==> src/rtl/sat_pkg.sv <==
// rtl/sat_pkg.sv - value encoding, FSM state type and value packing for the variable store
package sat_pkg;

  localparam logic [1:0] VAL_FREE  = 2'b00;
  localparam logic [1:0] VAL_FALSE = 2'b01;
  localparam logic [1:0] VAL_TRUE  = 2'b10;
  localparam int         IMPLIED_BIT = 2;

  typedef enum logic [1:0] {
    ST_IDLE = 2'd0,
    ST_RUN  = 2'd1,
    ST_BKT  = 2'd2
  } state_t;

  function automatic logic [2:0] mk_value(input logic implied, input logic [1:0] val);
    logic [2:0] v;
    v = {1'b0, val};
    v[IMPLIED_BIT] = implied;
    return v;
  endfunction

endpackage

==> src/rtl/var_state_cell.sv <==
// rtl/var_state_cell.sv - one variable's value/level register with update and conflict logic
module var_state_cell
  import sat_pkg::*;
#(
  parameter int WIDTH_LVL = 16
) (
  input  logic                 clk,
  input  logic                 rst,
  input  logic                 i_load_we,
  input  logic [2:0]           i_load_value,
  input  logic [WIDTH_LVL-1:0] i_load_lvl,
  input  logic                 i_clr_we,
  input  logic [WIDTH_LVL-1:0] i_bkt_lvl,
  input  logic                 i_dec_we,
  input  logic [WIDTH_LVL-1:0] i_cur_lvl,
  input  logic                 i_imply_we,
  input  logic [1:0]           i_imply_value,
  output logic [2:0]           o_value,
  output logic [WIDTH_LVL-1:0] o_lvl,
  output logic                 o_conflict
);

  logic [2:0]           r_value;
  logic [WIDTH_LVL-1:0] r_lvl;
  logic                 w_imply_legal;
  logic                 w_free;

  assign w_imply_legal = (i_imply_value == VAL_FALSE) || (i_imply_value == VAL_TRUE);
  assign w_free        = (r_value[1:0] == VAL_FREE);
  assign o_conflict    = i_imply_we && w_imply_legal && !w_free && (r_value[1:0] != i_imply_value);
  assign o_value       = r_value;
  assign o_lvl         = r_lvl;

  // Enables arrive already prioritised by the parent; the else-chain only orders them defensively.
  always_ff @(posedge clk) begin
    if (!rst) begin
      r_value <= '0;
      r_lvl   <= '0;
    end else if (i_load_we) begin
      r_value <= i_load_value;
      r_lvl   <= i_load_lvl;
    end else if (i_clr_we) begin
      if (r_lvl > i_bkt_lvl) begin
        r_value <= '0;
        r_lvl   <= '0;
      end
    end else if (i_dec_we) begin
      r_value <= mk_value(1'b0, VAL_FALSE);
      r_lvl   <= i_cur_lvl;
    end else if (i_imply_we && w_imply_legal && w_free) begin
      r_value <= mk_value(1'b1, i_imply_value);
      r_lvl   <= i_cur_lvl;
    end
  end

endmodule

==> src/rtl/var_state_list.sv <==
// rtl/var_state_list.sv - per-variable assignment store with backtrack FSM and status reductions
module var_state_list
  import sat_pkg::*;
#(
  parameter int NUM_VARS      = 8,
  parameter int WIDTH_LVL     = 16,
  parameter int WIDTH_VAR_IDX = 3
) (
  input  logic                          clk,
  input  logic                          rst,
  input  logic                          load_en_i,
  input  logic [WIDTH_VAR_IDX-1:0]      load_idx_i,
  input  logic [2:0]                    load_value_i,
  input  logic [WIDTH_LVL-1:0]          load_lvl_i,
  input  logic [NUM_VARS-1:0]           index_decided_i,
  input  logic                          decision_done_i,
  input  logic [WIDTH_LVL-1:0]          cur_lvl_i,
  input  logic                          imply_en_i,
  input  logic [NUM_VARS-1:0]           imply_mask_i,
  input  logic [NUM_VARS*2-1:0]         imply_value_i,
  input  logic                          apply_bkt_i,
  input  logic [WIDTH_LVL-1:0]          bkt_lvl_i,
  output logic [NUM_VARS*3-1:0]         vars_value_o,
  output logic [NUM_VARS*WIDTH_LVL-1:0] vars_lvl_o,
  output logic                          conflict_o,
  output logic                          all_assigned_o,
  output logic                          bkt_done_o
);

  state_t               r_state;
  state_t               w_state_nxt;
  logic [WIDTH_LVL-1:0] r_bkt_lvl;
  logic                 r_conflict;
  logic                 r_bkt_done;

  logic                 w_bkt_req;
  logic                 w_bkt_clr;
  logic                 w_dec;
  logic                 w_imp;
  logic [NUM_VARS-1:0]  w_load_we;
  logic [NUM_VARS-1:0]  w_cell_conflict;
  logic [NUM_VARS-1:0]  w_assigned;

  // Priority load > backtrack > decision > implication; a winner suppresses every lower event.
  assign w_bkt_req = (r_state == ST_RUN) && apply_bkt_i && !load_en_i;
  assign w_bkt_clr = (r_state == ST_BKT) && !load_en_i;
  assign w_dec     = decision_done_i && !load_en_i && !w_bkt_req && (r_state != ST_BKT);
  assign w_imp     = imply_en_i && !load_en_i && !w_bkt_req && (r_state != ST_BKT) && !decision_done_i;

  always_comb begin
    w_state_nxt = r_state;
    case (r_state)
      ST_IDLE: if (load_en_i || decision_done_i) w_state_nxt = ST_RUN;
      ST_RUN:  if (w_bkt_req) w_state_nxt = ST_BKT;
      ST_BKT:  w_state_nxt = ST_RUN;
      default: w_state_nxt = ST_IDLE;
    endcase
  end

  always_ff @(posedge clk) begin
    if (!rst) begin
      r_state    <= ST_IDLE;
      r_bkt_lvl  <= '0;
      r_conflict <= 1'b0;
      r_bkt_done <= 1'b0;
    end else begin
      r_state    <= w_state_nxt;
      r_bkt_done <= (r_state == ST_BKT);
      if (w_bkt_req) begin
        r_bkt_lvl  <= bkt_lvl_i;
        r_conflict <= 1'b0;
      end else if (|w_cell_conflict) begin
        r_conflict <= 1'b1;
      end
    end
  end

  genvar gi;
  generate
    for (gi = 0; gi < NUM_VARS; gi++) begin : g_cell
      assign w_load_we[gi] = load_en_i && (load_idx_i == WIDTH_VAR_IDX'(gi));

      var_state_cell #(
        .WIDTH_LVL (WIDTH_LVL)
      ) u_cell (
        .clk           (clk),
        .rst           (rst),
        .i_load_we     (w_load_we[gi]),
        .i_load_value  (load_value_i),
        .i_load_lvl    (load_lvl_i),
        .i_clr_we      (w_bkt_clr),
        .i_bkt_lvl     (r_bkt_lvl),
        .i_dec_we      (w_dec && index_decided_i[gi]),
        .i_cur_lvl     (cur_lvl_i),
        .i_imply_we    (w_imp && imply_mask_i[gi]),
        .i_imply_value (imply_value_i[2*gi +: 2]),
        .o_value       (vars_value_o[3*gi +: 3]),
        .o_lvl         (vars_lvl_o[WIDTH_LVL*gi +: WIDTH_LVL]),
        .o_conflict    (w_cell_conflict[gi])
      );

      assign w_assigned[gi] = (vars_value_o[3*gi +: 2] != VAL_FREE);
    end
  endgenerate

  assign conflict_o     = r_conflict;
  assign all_assigned_o = &w_assigned;
  assign bkt_done_o     = r_bkt_done;

endmodule

==> config.mk <==
export PLATFORM = ihp-sg13g2
export DESIGN_NAME = var_state_list
export DESIGN_NICKNAME = d
export VERILOG_FILES = /design/src/rtl/sat_pkg.sv /design/src/rtl/var_state_cell.sv /design/src/rtl/var_state_list.sv
export SDC_FILE = /design/constraint.sdc
export NUM_CORES = 1
export LEC_CHECK = 0
export ABC_CLOCK_PERIOD_IN_PS = 1800
export BUFFER_PORTS_ARGS = -buffer_cell sg13g2_buf_2
export CAP_MARGIN = 10
export CORE_MARGIN = 20
export CORE_UTILIZATION = 30
export DETAILED_ROUTE_END_ITERATION = 8
export SLEW_MARGIN = 40
export SYNTH_ARGS = -nofsm -noshare
export SYNTH_HDL_FRONTEND = slang
export SYNTH_SLANG_ARGS = --single-unit
==> constraint.sdc <==
create_clock -name clk -period 1.8 [get_ports clk]
set_input_delay 0.36 -clock clk [delete_from_list [all_inputs] [get_ports clk]]
set_output_delay 0.36 -clock clk [all_outputs]
set_load 0.03 [all_outputs]
==> summary.txt <==
Outcome
  • Status: finished, violations left
  • Failing checks: fanout limit, setup timing

Setup path
  • CP Class: reg2reg
  • Worst Setup End Kind: flop
  • Worst Path Arrival: 2.13 ns
  • WP buf/inv: 5
  • CP Cell Sequence: buf_8 -> buf_8 -> nor2b_2 -> nor4_2 -> nand4_1 -> buf_4 -> a21oi_2 -> nand3_1 -> a221oi_1 -> buf_2 -> buf_8 -> mux2_1 -> nor2_2
  • CP Data Required Time: 1.98 ns
  • Max incr delay on CP: 0.24 ns
  • Delay-heaviest family, CP: simple AND/OR/NAND/NOR gates
  • Most numerous cell on the critical path: buf_8
  • CP max FO: 8
  • Crit-path slowest cell: nand4_1
  • CP startpoint kind: flop

Timing
  • Worst slew pin tran: 0.2911 ns
  • Relative slew margins: 0.8839
  • Fmax: 511.4 MHz
  • Max-fanout violation count: 1
  • Post-route clock skew: 0.005339 ns
  • Final Hold Viols: 0
  • Crit share post-route: 1.086
  • Slew Limit Fails: 0
  • # setup viols final: 88
  • Fin crit period: 1.955 ns
  • TNS Setup: -7.417 ns
  • Final worst setup slack: -0.1552 ns
  • Unrepaired setup endpoints after global routing: yes
  • Hold WS: 0.2706 ns

Min path
  • Worst Hold Class: in2reg

Synth
  • Ys Warns: 1
  • Cells after Synth: 1769
  • FF+latch count, synth: 172
  • Synthesized area per cell: 14.05 um^2
  • Register area share after synthesis: 0.3391
  • Post-synth cell types: 39
  • Post-synth design cell area: 24850 um^2
  • Synth top cells by count: 193 x a21oi_1, 179 x nor2_1, 172 x dfrbpq_1
  • Count leader, synth: a21oi_1
  • Leading area contributor after synthesis: dfrbpq_1
  • Top-area cell type share of the netlist area: 0.3391
  • Area contributors post-synth: dfrbpq_1 34%, a21oi_1 7.0%, nor2_1 5.2%, mux2_1 4.3%, nand2_1 4.1%
  • Primary FF master, synth: dfrbpq_1

Layout
  • Non-Filler Instances: 2558
  • Util after Layout: 0.4195
  • Fillers: 5043
  • Fin nets: 2640
  • Layout area overhead: 37.62%
  • Diode count: 0
  • Share of cells above drive strength 1: 0.2553

Floorplanning
  • Row cnt: 75
  • DIE AREA: 107500 um^2
  • Core region area: 81510 um^2
  • Io pins: 247
  • Die Wd: 327.8 um
  • Tap cells: 0
  • Die height: 327.8 um
  • Starting Density: 0.3048

Placed design
  • Placer congestion estimate: 0.5502
  • Hpwl dp: 70.66 mm
  • IO buf count: 246
  • Placement Setup Slack: -0.3913 ns
  • Dpl cells: 2432

GRT
  • Grt ovf: 0
  • Pin count of the biggest net entering global routing: 17
  • Antenna violations before repair: 0
  • Vias in the first global route: 14640
  • First-pass GRT wire length: 120.2 mm
  • GRT Util Overall: 0.1011

Run
  • Max_cap viols: 0

Pwr
  • Maximum VDD drop: 18.70 mV
  • Leakage: 3197 nW
  • Cell Pwr Density: 412.3 nW/um^2

Routing
  • Via-to-Cell Ratio: 6.063
  • Initial DRT Pass Iterations: 5
  • Total wire length: 86.25 mm
  • Routed len/inst: 33.72 um
  • ANT nets after route: 0
  • Via count: 15510
  • DRC errors left: 0
  • Iter 0 DRT Violations: 1022

Clock network
  • Clk slew on worst S/H paths: 0.02 ns
  • CTS buffer count: 49
  • Post-CTS Hold Buffers: 0
  • CTS H-Tree Depth: 5
  • Clock tree sinks: 172
  • Clock buffer depth: 3
  • Worst-Skew Late Latency: 0.30 ns
  • CTS tree: done
  • Clk root buf: buf_16
-- cell usage in the layout, fill, tap and decap left out, types with 58 or more instances in the layout --
| cell | instances |
|---|---|
| o21ai_1 | 89 |
| nand2_1 | 127 |
| inv_1 | 66 |
| buf_8 | 73 |
| nor2b_1 | 84 |
| and2_1 | 99 |
| tiehi | 172 |
| nand2b_1 | 100 |
| nor2_1 | 167 |
| buf_2 | 315 |
| dfrbpq_1 | 159 |
| mux2_1 | 58 |
| a21oi_1 | 158 |
| buf_1 | 308 |
| nor3_2 | 68 |
-- flip-flops by register name (all words and copies together), names as in the netlist --
register / count
conflict_o: 1
g_cell.u_cell.o_lvl: 128
bkt_done_o: 1
r_state: 2
g_cell.u_cell.o_value: 24
r_bkt_lvl: 16
-- layout make-up --
cell class                      instances  area [um^2]  area share
Clock buffer                           49         2223     0.06500
Clock inverter                         12        65.32    0.001910
Inverter                               61        352.0     0.01029
Multi-Input combinational cell       1364        14330      0.4191
Sequential cell                       172         8450      0.2471
Tie cell                              172         1248     0.03650
Timing Repair Buffer                  728         7526      0.2201
-- cell families (layout without fill, tap and decap cells) --
kind of cell,after synthesis,count (layout),share of synthesized area
AO/OA/AOI/OAI,366,366,0.1478
XOR/XNOR,69,69,0.04031
AND/OR/NAND/NOR,870,870,0.3195
other,1,172,0.0002921
multiplexers,59,59,0.04308
flip-flops,172,172,0.3391
buffers and inverters,232,850,0.1100
-- power by group --
group | internal (W) | switching, W
sequential | 0.00553 | 0.000213
combinational | 0.00121 | 0.00153
clock | 0.00396 | 0.00165
total | 0.0107 | 0.00339
-- timing repair --
item | CTS | global route
hold endpoints to repair | 0 | 0
setup buffers | 44 | 36
setup endpoints to repair | 126 | 149
pin swaps | 66 | 87
gates resized for setup | 94 | 122
-- path summary, 6_finish.rpt --
| check | startpoint | end | slack [ns] | depth (start not counted) |
|---|---|---|---|---|
| worst max-delay path | r_bkt_lvl[13]$_SDFFE_PN0P_ | g_cell[5].u_cell.o_lvl[8]$_SDFFE_PN0P_ | -0.16 | 13 |
| worst min-delay path | rst | r_bkt_lvl[3]$_SDFFE_PN0P_ | 0.27 | 2 |
| worst max register to register | r_bkt_lvl[13]$_SDFFE_PN0P_ | g_cell[5].u_cell.o_lvl[8]$_SDFFE_PN0P_ | -0.16 | 13 |
| worst min register to register | conflict_o$_SDFFE_PP0P_ | conflict_o$_SDFFE_PP0P_ | 0.30 | 2 |
-- metrics by stage --
stage | area [um^2] | power, W
final | 34200 | 0.01410
after global routing | 34200 | 0.01448
after CTS | 33250 | 0.01394
after detailed placement | 30070 | 0.008220
after global placement | 30070 | 0.008163
after floorplan | 26090 | 0.007240
-- routing by layer --
layer / GRT usage / up-vias / wire length [um]
Metal1: - / 7572 / -
Metal2: 0.2398 / 7125 / 41360
Metal3: 0.1665 / 798 / 39130
Metal4: 0.006038 / 14 / 5712
Metal5: 0 / - / 53
No activity file was read; power rests on OpenSTA's default activity.
